File: config.mk
export PLATFORM = asap7
export DESIGN_NAME = mem_port_arbiter
export DESIGN_NICKNAME = d
export VERILOG_FILES = /design/src/rtl/mem_port_arbiter.sv
export SDC_FILE = /design/constraint.sdc
export NUM_CORES = 1
export LEC_CHECK = 0
export ABC_CLOCK_PERIOD_IN_PS = 225
export BUFFER_PORTS_ARGS = -buffer_cell BUFx2_ASAP7_75t_R
export CELL_PAD_IN_SITES_DETAIL_PLACEMENT = 0
export CELL_PAD_IN_SITES_GLOBAL_PLACEMENT = 1
export CORE_MARGIN = 1
export CORE_UTILIZATION = 41
export CORNER = BC
export CTS_CLUSTER_DIAMETER = 40
export DETAILED_ROUTE_END_ITERATION = 6
export PLACE_DENSITY_LB_ADDON = 0.1
export SYNTH_ARGS = -nofsm -noshare
export SYNTH_HDL_FRONTEND = slang
export SYNTH_SLANG_ARGS = --single-unit
File: constraint.sdc
# times in ps, capacitances in fF
create_clock -name clk -period 225 [get_ports clk]
set_input_delay 11.25 -clock clk [delete_from_list [all_inputs] [get_ports clk]]
set_output_delay 11.25 -clock clk [all_outputs]
set_load 2 [all_outputs]
File: src/rtl/mem_port_arbiter.sv
`timescale 1ns/1ps
`default_nettype none
// ============================================================================
// Module   : mem_port_arbiter
// Purpose  : Shares the MemReadWrite data port between CPU and debug readout
//            using req/gnt/rvalid handshakes with a fixed read latency.
// Revision : 1.0 - initial release
// ============================================================================
module mem_port_arbiter #(
    parameter int ADDR_W       = 16,
    parameter int DATA_W       = 32,
    parameter int DBG_ADDR_W   = 10,
    parameter int READ_LAT     = 3,
    parameter int INFER_OFFSET = 6300,
    parameter int MAX_WAIT     = 8
) (
    input  logic                  clk,
    input  logic                  rst_n,
    input  logic                  cpu_req,
    input  logic                  cpu_we,
    input  logic [ADDR_W-1:0]     cpu_addr,
    input  logic [DATA_W-1:0]     cpu_wdata,
    output logic                  cpu_gnt,
    output logic                  cpu_rvalid,
    output logic [DATA_W-1:0]     cpu_rdata,
    input  logic                  dbg_req,
    input  logic [DBG_ADDR_W-1:0] dbg_addr,
    output logic                  dbg_gnt,
    output logic                  dbg_rvalid,
    output logic [DATA_W-1:0]     dbg_rdata,
    output logic                  mem_en,
    output logic                  mem_ren,
    output logic                  mem_wen,
    output logic [ADDR_W-1:0]     mem_addr,
    output logic [DATA_W-1:0]     mem_din,
    input  logic [DATA_W-1:0]     mem_dout,
    output logic                  busy
);

    localparam int c_lat_w  = (READ_LAT < 1) ? 1 : $clog2(READ_LAT + 1);
    localparam int c_wait_w = (MAX_WAIT < 1) ? 1 : $clog2(MAX_WAIT + 1);
    localparam logic [c_lat_w-1:0]  c_read_lat = c_lat_w'(READ_LAT);
    localparam logic [c_wait_w-1:0] c_max_wait = c_wait_w'(MAX_WAIT);
    localparam logic [ADDR_W-1:0]   c_offset   = ADDR_W'(INFER_OFFSET);

    typedef enum logic [1:0] {
        S_IDLE = 2'd0,
        S_RD   = 2'd1,
        S_WR   = 2'd2
    } state_t;

    state_t              r_state, w_state;
    logic                r_owner, w_owner;   // 1: debug port owns the read in flight
    logic [c_lat_w-1:0]  r_lat, w_lat;
    logic [c_wait_w-1:0] r_wait, w_wait;
    logic                w_dbg_win;
    logic                w_cpu_gnt, w_dbg_gnt, w_cpu_rvalid, w_dbg_rvalid;
    logic                w_mem_en, w_mem_ren, w_mem_wen;
    logic [ADDR_W-1:0]   w_mem_addr;
    logic [DATA_W-1:0]   w_mem_din, w_cpu_rdata, w_dbg_rdata;

    always_comb begin
        w_state      = r_state;
        w_owner      = r_owner;
        w_lat        = r_lat;
        w_cpu_gnt    = 1'b0;
        w_dbg_gnt    = 1'b0;
        w_cpu_rvalid = 1'b0;
        w_dbg_rvalid = 1'b0;
        w_mem_en     = mem_en;
        w_mem_ren    = mem_ren;
        w_mem_wen    = mem_wen;
        w_mem_addr   = mem_addr;
        w_mem_din    = mem_din;
        w_cpu_rdata  = cpu_rdata;
        w_dbg_rdata  = dbg_rdata;
        // Debug wins when the CPU is quiet or the debug side has starved long enough
        w_dbg_win    = (r_state == S_IDLE) && dbg_req && (!cpu_req || (r_wait >= c_max_wait));

        case (r_state)
            S_IDLE: begin
                w_mem_en  = 1'b0;
                w_mem_ren = 1'b0;
                w_mem_wen = 1'b0;
                if (w_dbg_win) begin
                    w_state    = S_RD;
                    w_owner    = 1'b1;
                    w_lat      = c_lat_w'(1);
                    w_dbg_gnt  = 1'b1;
                    w_mem_en   = 1'b1;
                    w_mem_ren  = 1'b1;
                    w_mem_addr = ADDR_W'(dbg_addr) + c_offset;
                end else if (cpu_req) begin
                    w_owner    = 1'b0;
                    w_lat      = c_lat_w'(1);
                    w_cpu_gnt  = 1'b1;
                    w_mem_en   = 1'b1;
                    w_mem_addr = cpu_addr;
                    if (cpu_we) begin
                        w_state   = S_WR;
                        w_mem_wen = 1'b1;
                        w_mem_din = cpu_wdata;
                    end else begin
                        w_state   = S_RD;
                        w_mem_ren = 1'b1;
                    end
                end
            end
            S_RD: begin
                if (r_lat == c_read_lat) begin
                    w_state   = S_IDLE;
                    w_mem_en  = 1'b0;
                    w_mem_ren = 1'b0;
                    if (r_owner) begin
                        w_dbg_rdata  = mem_dout;
                        w_dbg_rvalid = 1'b1;
                    end else begin
                        w_cpu_rdata  = mem_dout;
                        w_cpu_rvalid = 1'b1;
                    end
                end else begin
                    w_lat = r_lat + 1'b1;
                end
            end
            S_WR: begin
                w_state   = S_IDLE;
                w_mem_en  = 1'b0;
                w_mem_wen = 1'b0;
            end
            default: begin
                w_state   = S_IDLE;
                w_mem_en  = 1'b0;
                w_mem_ren = 1'b0;
                w_mem_wen = 1'b0;
            end
        endcase

        if (w_dbg_win)
            w_wait = '0;
        else if (dbg_req && (r_wait < c_max_wait))
            w_wait = r_wait + 1'b1;
        else
            w_wait = r_wait;
    end

    always_ff @(posedge clk or negedge rst_n) begin
        if (!rst_n) begin
            r_state    <= S_IDLE;
            r_owner    <= 1'b0;
            r_lat      <= '0;
            r_wait     <= '0;
            cpu_gnt    <= 1'b0;
            dbg_gnt    <= 1'b0;
            cpu_rvalid <= 1'b0;
            dbg_rvalid <= 1'b0;
            cpu_rdata  <= '0;
            dbg_rdata  <= '0;
            mem_en     <= 1'b0;
            mem_ren    <= 1'b0;
            mem_wen    <= 1'b0;
            mem_addr   <= '0;
            mem_din    <= '0;
            busy       <= 1'b0;
        end else begin
            r_state    <= w_state;
            r_owner    <= w_owner;
            r_lat      <= w_lat;
            r_wait     <= w_wait;
            cpu_gnt    <= w_cpu_gnt;
            dbg_gnt    <= w_dbg_gnt;
            cpu_rvalid <= w_cpu_rvalid;
            dbg_rvalid <= w_dbg_rvalid;
            cpu_rdata  <= w_cpu_rdata;
            dbg_rdata  <= w_dbg_rdata;
            mem_en     <= w_mem_en;
            mem_ren    <= w_mem_ren;
            mem_wen    <= w_mem_wen;
            mem_addr   <= w_mem_addr;
            mem_din    <= w_mem_din;
            busy       <= (w_state != S_IDLE);
        end
    end

endmodule
`default_nettype wire

==> results.cfg, run 1 <==
[grt]
grt_pass1_wl_um = 3450
grt_start_max_net_pins = 39
grt_pass1_vias = 7421
grt_usage_pct = 9.93
grt-ovfl-total = 0

[cts]
cts_sinks = 129
cts_tree = built
clkTransAtPathRegs_ps = 11
cts_buffers = 17
clock-root-buffer = BUFx4
postCtsSetupBuffers = 0
cts_buffer_depth = 2
cts_max_level = 4
clk_latency_ps = 61

[timing]
slew_headroom_pct = 57.0
hold_viol = 0
fmax_mhz = 4660
setup_slack_ps = 10.3
worstMarginPinSlew_ps = 138
period_minus_slack_ps = 215
hold_slack_ps = 2.26
skew_ps = 3.23
fin_crit_sh_pct = 95.4
drv_slew = 0
grt_setup_unrepaired = false
finalSetupTns_ps = 0
setup_viol = 0

[setup_path]
max_stage_delay_ps = 61
ff2ff_setup_slack_ps = 10
startpoint_type = flop
worst_ep_required_time_ps = 271
crit_chain = INVx3 > OR5x2 > INVx3 > AO21x2 > BUFx2
critPathBufInv = 3
reg2reg_depth = 5
reg2reg_to = dbg_rdata[1]$_DFFE_PN0P_
crit_path_end_kind = flop
crit_type = flop to flop
slowest_stage = DFFASRHQNx1
r2r_start = r_state[1]$_DFF_PN0_
crit_family = flip-flops
arrival_ps = 261
critPathMaxFanout = 33
crit_path_frequent_cell = INVx3

[placement]
gp_congestion = 0.553
place_hpwl_um = 1460
placed_area_um2 = 109
io_buffers = 214
place_ws_ps = 28.1

[routing]
vias_per_cell = 5.76
post_drt_wl_per_cell_um = 1.67
drt-total-wl_um = 2320
drc = 0
final_antenna_net_count = 0
drtPass1Iterations = 4
route.vias.total = 7975
drtIter0Drc = 159

[synthesis]
syn_area_per_cell_um2 = 0.147
ys_ff_latch = 129
synth_xor_area_share_pct = 1.11
synth_warnings = 1
seq_area_frac_synth_pct = 56.6
async_reset_ff_share_pct = 100
synth_comb_area_leader = compound AO/OA/AOI/OAI gates
syn_area_um2 = 86.4
yosysUniqueCellTypes = 31
synthAdderAreaFrac_pct = 0
synthFlopType = DFFASRHQNx1
synthSimpleGateAreaFrac_pct = 14.0
synth_cells = 589
synth_compound_area_share_pct = 17.5

[die]
die_x_um = 16.5
die_area_um2 = 273
start_util_pct = 41.7
coreArea_um2 = 207
io_pins = 215
fp.dieH_um = 16.5
rows = 53

[layout]
diodes = 0
nNetsFinal = 1360
fin_area_um2 = 138
fillerInstances = 1098
multiInputGateArea_um2 = 28.2
layout.area.seq_um2 = 48.9
area_growth_pct = 60.2
drive_gt1_share_pct = 58.9

[power_and_ir_drop]
p_leak_uw = 0.0688
ir_worst_vdd_mv = 9.86
powerDensity_nw_per_um2 = 36500

[status]
status = completed

[worst_hold_path]
min_path_type = primary input to async pin

[run]
maxCapViolations = 0
==> timing repair <==
item	in CTS	in global routing
endpoints found under the hold margin	159	48
hold buffers	213	118
endpoints found under the setup margin	0	0
gates resized for setup	0	0
==> stage by stage <==
step,instances,total power (µW),util (%)
after detailed placement,1021,3780,52.7
after global placement,1021,3760,52.7
after CTS,1266,4970,62.7
final,1384,5060,66.8
after global routing,1384,5230,66.8
after floorplan,717,3180,-
==> Yosys cell counts, types with 3 or more instances <==
master	number	area [µm²]
INVx1	137	5.99
DFFASRHQNx1	129	48.9
AND2x2	65	5.69
AO21x2	60	6.12
AO21x1	48	4.20
AND3x1	35	3.06
NAND2x1	15	1.31
BUFx2	14	1.02
BUFx6f	10	1.46
OA21x2	9	0.919
OA211x2	8	0.933
AOI21x1	7	0.816
BUFx3	7	0.612
AO32x1	5	0.583
NOR2x1	5	0.437
OR2x2	5	0.437
AO22x1	4	0.525
XOR2x2	4	0.642
INVx3	3	0.219
==> report_power, final <==
| part | internal (µW) | switching [µW] | total [µW] | leakage [µW] |
|---|---|---|---|---|
| sequential | 1440 | 163 | 1610 | 0.0147 |
| clock | 560 | 381 | 941 | 0.00474 |
| combinational | 1380 | 1130 | 2510 | 0.0494 |
==> worst max path at each step <==
stage | cells past startpoint | start | endpoint
2_1_floorplan | 5 | r_state[0]$_DFF_PN0_ | cpu_rdata[10]$_DFFE_PN0P_
3_3_place_gp | 5 | r_state[1]$_DFF_PN0_ | cpu_rdata[10]$_DFFE_PN0P_
3_5_place_dp | 5 | r_state[1]$_DFF_PN0_ | cpu_rdata[12]$_DFFE_PN0P_
4_1_cts | 6 | r_state[1]$_DFF_PN0_ | cpu_rdata[17]$_DFFE_PN0P_
5_1_grt | 6 | r_state[1]$_DFF_PN0_ | dbg_rdata[9]$_DFFE_PN0P_
6_report | 5 | r_state[1]$_DFF_PN0_ | dbg_rdata[1]$_DFFE_PN0P_
==> final cells by class <==
| type | count | share of cell area, % |
|---|---|---|
| clock buffers | 22 | 3.12 |
| clock inverters | 10 | 0.632 |
| inverters | 140 | 4.49 |
| multi-input cells | 288 | 20.3 |
| flip-flops and latches | 129 | 35.3 |
| well taps | 106 | 2.23 |
| tie cells | 129 | 4.08 |
| repair buffers | 560 | 29.8 |
==> registers in the layout, summed over array words and instances, names as in the netlist <==
signal	cells
mem_ren	1
mem_wen	1
r_lat	2
dbg_rvalid	1
mem_en	1
r_state	2
mem_din	32
busy	1
cpu_gnt	1
dbg_rdata	32
cpu_rvalid	1
r_owner	1
dbg_gnt	1
r_wait	4
mem_addr	16
cpu_rdata	32
==> routing by layer <==
metal	wire length, µm	global-route usage [%]
M7	0	0
M6	0	0
M5	101	3.54
M4	257	4.00
M3	1180	20.4
M2	775	20.8
==> logic make-up after synthesis <==
family	after synthesis
compound gates	147
xor+xnor	6
flops	129
buf+inv	171
simple gates	135
other cells	1
==> worst reg2reg max path: cells and delay by family, from the launching register on <==
family	cells	stage delay, ps
AND/OR/NAND/NOR	1	39
flip-flops	1	61
buffers and inverters	3	48
AO/OA/AOI/OAI	1	54
==> cells in the final DEF (no fill, tap or decap), drive strengths merged <==
cell,count
OR2,5
AO22,4
AOI21,7
AO211,1
NAND2,15
OAI21,2
OA31,1
NAND3,2
XNOR2,2
DFFASRHQN,129
NOR2,5
OA211,8
AO21,108
AO32,5
OR5,2
AND4,2
INV,150
AO222,1
OR4,2
AND2,65
OA21,9
XOR2,4
BUF,582
TIEHI,129
OR3,2
AOI22,1
AND3,35
Power figures use the tool's default switching activity.
==> inputs of run 2 (changes only) <==
Settings changed: CELL_PAD_IN_SITES_DETAIL_PLACEMENT 0 to default, CELL_PAD_IN_SITES_GLOBAL_PLACEMENT 1 to default, CORE_UTILIZATION 41 to 52, PLACE_DENSITY from default to 0.81, PLACE_DENSITY_LB_ADDON 0.1 to default.
==> run 2 against run 1 <==
Effect of this change:
- first-iteration DRC count grew 65%
- hold slack got worse by 0.45 ps
- largest cell class unchanged
- core utilization grew 17 points
- cell count decreased by 1.9%
- die area shrank 19%
- largest power group unchanged
==> results.cfg, run 2 (same netlist as run 1, synthesis figures left out) <==
[cts]
cts_buffer_depth = 2
cts_tree = built
clk_latency_ps = 62
cts_resized = 0
cts_max_level = 4
clkTransAtPathRegs_ps = 12
cts_sinks = 129
cts_buffers = 17
clock-root-buffer = BUFx4

[routing]
post_drt_wl_per_cell_um = 1.97
m4_wirelength_um = 401
route.vias.total = 8437
wl_m3_um = 1410
drtIter0Drc = 262
wl_m2_um = 757
vias_per_cell = 6.21
final_antenna_net_count = 0
drt-total-wl_um = 2670
drtPass1Iterations = 4
drc = 0

[power_and_ir_drop]
ir_worst_vdd_mv = 11.1
p_sw_uw = 1720
comb_power_share_pct = 49.7
p_int_uw = 3450
p_leak_uw = 0.0684
power.share.clock_pct = 19.0
p_sw_share_pct = 33.3
powerDensity_nw_per_um2 = 37600
p_seq_share_pct = 31.3

[placement]
io_buffers = 214
gp_congestion = 0.565
place_hpwl_um = 1390

[die]
rows = 47
start_util_pct = 53.0
io_pins = 215
die_x_um = 14.9
fp.dieH_um = 14.9
coreArea_um2 = 163
die_area_um2 = 222

[layout]
diodes = 0
area_growth_pct = 58.9
layout_commonest_cell = BUFx2
fillerInstances = 578
final_core_util_pct = 84.2
reg_top3 = cpu_rdata (32), dbg_rdata (32), mem_din (32)
drive_gt1_share_pct = 58.5
final_cell_mix = BUFx2, INVx1, DFFASRHQNx1, TIEHIx1, AND2x2
nNetsFinal = 1346

[timing]
grt_setup_unrepaired = false
slew_headroom_pct = 54.2
period_minus_slack_ps = 224
finalSetupTns_ps = 0
drv_slew = 0
fin_crit_sh_pct = 99.6
skew_ps = 3.97
setup_viol = 0
fmax_mhz = 4460
worstMarginPinSlew_ps = 147
hold_viol = 0

[setup_path]
crit_family = simple AND/OR/NAND/NOR gates
critPathBufInv = 3
max_stage_delay_ps = 56
ff2ff_setup_slack_ps = 0.9
crit_type = flop to flop
critPathMaxFanout = 32
arrival_ps = 281
worst_ep_required_time_ps = 282
slowest_stage = DFFASRHQNx1
crit_chain = INVx3 > OR5x2 > BUFx3 > AND2x2 > AO21x2 > BUFx2
startpoint_type = flop
crit_path_end_kind = flop

[worst_hold_path]
min_path_type = primary input to flop

[grt]
grt_pass1_vias = 7485
grt_pass1_wl_um = 3670
grt_start_max_net_pins = 41
grt-ovfl-total = 0
grt_usage_pct = 12.9

[status]
status = completed

[run]
maxCapViolations = 0
==> run 2: path summary, 6_finish.rpt <==
check | cells past startpoint | endpoint | startpoint
hold / removal | 5 | r_wait[3]$_DFFE_PN0P_ | dbg_req
hold reg to reg | 1 | mem_en$_DFFE_PN0P_ | mem_en$_DFFE_PN0P_
setup / recovery | 6 | cpu_rdata[13]$_DFFE_PN0P_ | r_state[1]$_DFF_PN0_
setup reg to reg | 6 | cpu_rdata[13]$_DFFE_PN0P_ | r_state[1]$_DFF_PN0_
min in group asynchronous | 5 | dbg_rdata[12]$_DFFE_PN0P_ | rst_n
max in group asynchronous | 5 | r_state[0]$_DFF_PN0_ | rst_n
==> run 2: per-layer routing <==
| metal | up-vias | GRT usage [%] | part of all wire, % |
|---|---|---|---|
| M6 | 0 | 0 | 0 |
| M3 | 886 | 26.6 | 53 |
| M4 | 130 | 6.52 | 15 |
| M1 | 3029 | - | - |
| M7 | - | 0 | 0 |
| M5 | 0 | 4.33 | 3.9 |
| M2 | 4392 | 25.8 | 28 |
==> run 2: repair_timing <==
item,CTS,global route
setup buffers,0,2
endpoints found under the hold margin,162,44
setup endpoints to repair,0,4
hold buffers,209,106
==> run 2: power by group through the flow <==
stage / clock network, µW / logic, µW / registers, µW
2_1_floorplan: 0 / 1580 / 1600
3_3_place_gp: 0 / 2130 / 1620
3_5_place_dp: 0 / 2150 / 1620
4_1_cts: 978 / 2410 / 1610
5_1_grt: 1010 / 2660 / 1640
6_report: 981 / 2570 / 1620
==> run 2: through the flow <==
stage / hold WS [ps] / instance area (µm²) / setup slack (ps) / cells / power (µW)
3_5_place_dp: 26.8 / 109 / 24.6 / 1009 / 3770
6_report: 1.81 / 137 / 0.905 / 1358 / 5170
5_1_grt: -0.319 / 137 / 0.362 / 1358 / 5310
3_3_place_gp: 26.2 / 109 / 27.0 / 1009 / 3740
2_1_floorplan: -5.65 / 92.0 / 49.2 / 717 / 3180
4_1_cts: -29.7 / 129 / 8.64 / 1250 / 4990
==> run 2: worst min-delay path, cell delays in order <==
cell     delay, ps
BUFx2           10
BUFx2           19
BUFx2           16
AO21x1          12
NAND2x1          6
==> run 2: layout make-up <==
cell class	instances	area, µm²	share of cell area, %
Clock buffer	26	4.93	3.59
Clock inverter	6	0.481	0.350
Inverter	140	6.21	4.52
Multi-Input combinational cell	288	28.2	20.5
Sequential cell	129	48.9	35.6
Tap cell	94	2.74	2.00
Tie cell	129	5.64	4.11
Timing Repair Buffer	546	40.2	29.3
==> inputs of run 3 (changes only) <==
Settings changed: REMOVE_ABC_BUFFERS from default to 1.
==> run 3 against run 2 <==
Effect of this change:
- largest cell class unchanged
- critical endpoint is now cpu_rdata[23]$_DFFE_PN0P_
- die area did not move
- critical path depth did not move
- via count fell by 1.9%
- fmax fell by 0.35%
- clock-buffer cell count did not move
- hold slack improved by 0.32 ps
- design area fell by 0.49%
- global-route usage fell by 0.12 points
==> results.cfg, run 3 (same netlist as run 1, synthesis figures left out) <==
[status]
status = completed

[layout]
nNetsFinal = 1340
instances_no_fill = 1349
area_growth_pct = 58.1
reg_top3 = cpu_rdata (32), dbg_rdata (32), mem_din (32)
final_cell_mix = BUFx2, INVx1, DFFASRHQNx1, TIEHIx1, AND2x2
drive_gt1_share_pct = 58.2
diodes = 0
layout_commonest_cell = BUFx2

[cts]
clock-root-buffer = BUFx4
cts_tree = built
clkTransAtPathRegs_ps = 11
clk_latency_ps = 60
cts_sinks = 129
cts_buffers = 17
cts_buffer_depth = 2
cts_max_level = 4

[timing]
skew_ps = 3.24
setup_viol = 0
fin_crit_sh_pct = 99.9
drv_slew = 0
worstMarginPinSlew_ps = 176
hold_viol = 0
slew_headroom_pct = 45.1
grt_setup_unrepaired = false
fmax_mhz = 4450
period_minus_slack_ps = 225

[die]
start_util_pct = 53.0
fp.dieH_um = 14.9
io_pins = 215
die_area_um2 = 222
rows = 47
coreArea_um2 = 163
die_x_um = 14.9

[power_and_ir_drop]
ir_worst_vdd_mv = 9.82
powerDensity_nw_per_um2 = 37400
p_leak_uw = 0.0681
p_total_uw = 5110

[grt]
grt_pass1_vias = 7492
grt_usage_pct = 12.7
grt_start_max_net_pins = 47
grt-ovfl-total = 0
grt_pass1_wl_um = 3640

[run]
maxCapViolations = 0

[routing]
m4_wirelength_um = 410
route.vias.total = 8276
drt-total-wl_um = 2550
drtIter0Drc = 200
drc = 0
wl_m2_um = 734
final_antenna_net_count = 0
post_drt_wl_per_cell_um = 1.89
drtPass1Iterations = 4
vias_per_cell = 6.13
wl_m3_um = 1300

[worst_hold_path]
min_path_type = primary input to flop

[placement]
io_buffers = 214
gp_congestion = 0.576
place_hpwl_um = 1400
numPlacedInstances = 1008

[setup_path]
reg2reg_depth = 6
worst_ep_required_time_ps = 280
r2r_start = r_state[0]$_DFF_PN0_
ff2ff_setup_slack_ps = 0.1
crit_type = flop to flop
critPathMaxFanout = 32
startpoint_type = flop
crit_path_end_kind = flop
reg2reg_to = cpu_rdata[23]$_DFFE_PN0P_
critPathCapture = cpu_rdata[23]$_DFFE_PN0P_
arrival_ps = 280
cp-startpoint = r_state[0]$_DFF_PN0_
## run 3: cell count changes in the layout (fill, tap and decap cells not counted), sizes merged
cell / change
BUF: -6
INV: -3
## run 3: repair_timing
action	in CTS	in global routing
setup buffers	0	6
resized for setup	0	0
hold buffers	209	97
endpoints found under the hold margin	168	42
endpoints found under the setup margin	0	1
## run 3: worst min path at each step
stage             startpoint                         to  slack (ps)  depth (start not counted)
4_1_cts        cpu_wdata[25]    mem_din[25]$_DFFE_PN0P_         -29                          3
2_1_floorplan          rst_n             busy$_DFF_PN0_          -6                          0
3_3_place_gp     dbg_addr[1]    mem_addr[1]$_DFFE_PN0P_          26                          2
3_5_place_dp     dbg_addr[1]    mem_addr[1]$_DFFE_PN0P_          26                          2
6_report        mem_dout[13]  cpu_rdata[13]$_DFFE_PN0P_           2                          5
5_1_grt         mem_dout[13]  cpu_rdata[13]$_DFFE_PN0P_        0.04                          5
## run 3: cell type report
class / count / area (µm²)
clock buffer: 26 / 4.91
clock inverter: 3 / 0.219
fill: 595 / 26.4
inverter: 140 / 6.21
multi-input combinational: 288 / 28.2
sequential: 129 / 48.9
tap: 94 / 2.74
tie: 129 / 5.64
timing repair buffer: 540 / 39.8
## run 3: critical path, stage by stage (launching register included)
cell and delay [ps]:
DFFASRHQNx1 46, BUFx3 21, OR5x2 43, BUFx3 24
AND2x2 30, AO21x2 18, BUFx2 13
## run 3: per-stage QoR
| stage | TNS [ps] | cell area, µm² | utilization, % | worst slack [ps] | hold slack [ps] |
|---|---|---|---|---|---|
| after global routing | 0 | 137 | 83.8 | 4.13 | 0.0438 |
| after CTS | 0 | 129 | 79.1 | 3.97 | -28.9 |
| final | 0 | 137 | 83.8 | 0.121 | 2.13 |
| after detailed placement | 0 | 109 | 66.6 | 26.3 | 26.2 |
| after floorplan | -0.403 | 88.9 | - | -0.403 | -5.65 |
| after global placement | 0 | 109 | 66.6 | 27.5 | 26.0 |
## run 3: where the power goes
part	total [µW]	switching, µW	internal (µW)
Combinational	2560	1180	1380
Sequential	1610	167	1440
Clock	943	339	605
Total	5110	1680	3430
## run 3: metal layers
| layer | up-vias | global-route usage (%) | share of wire (%) |
|---|---|---|---|
| M1 | 3014 | - | - |
| M2 | 4297 | 25.4 | 29 |
| M3 | 835 | 25.8 | 51 |
| M4 | 130 | 7.23 | 16 |
| M5 | 0 | 4.22 | 4.0 |
| M6 | 0 | 0 | 0 |
| M7 | - | 0.0510 | 0 |
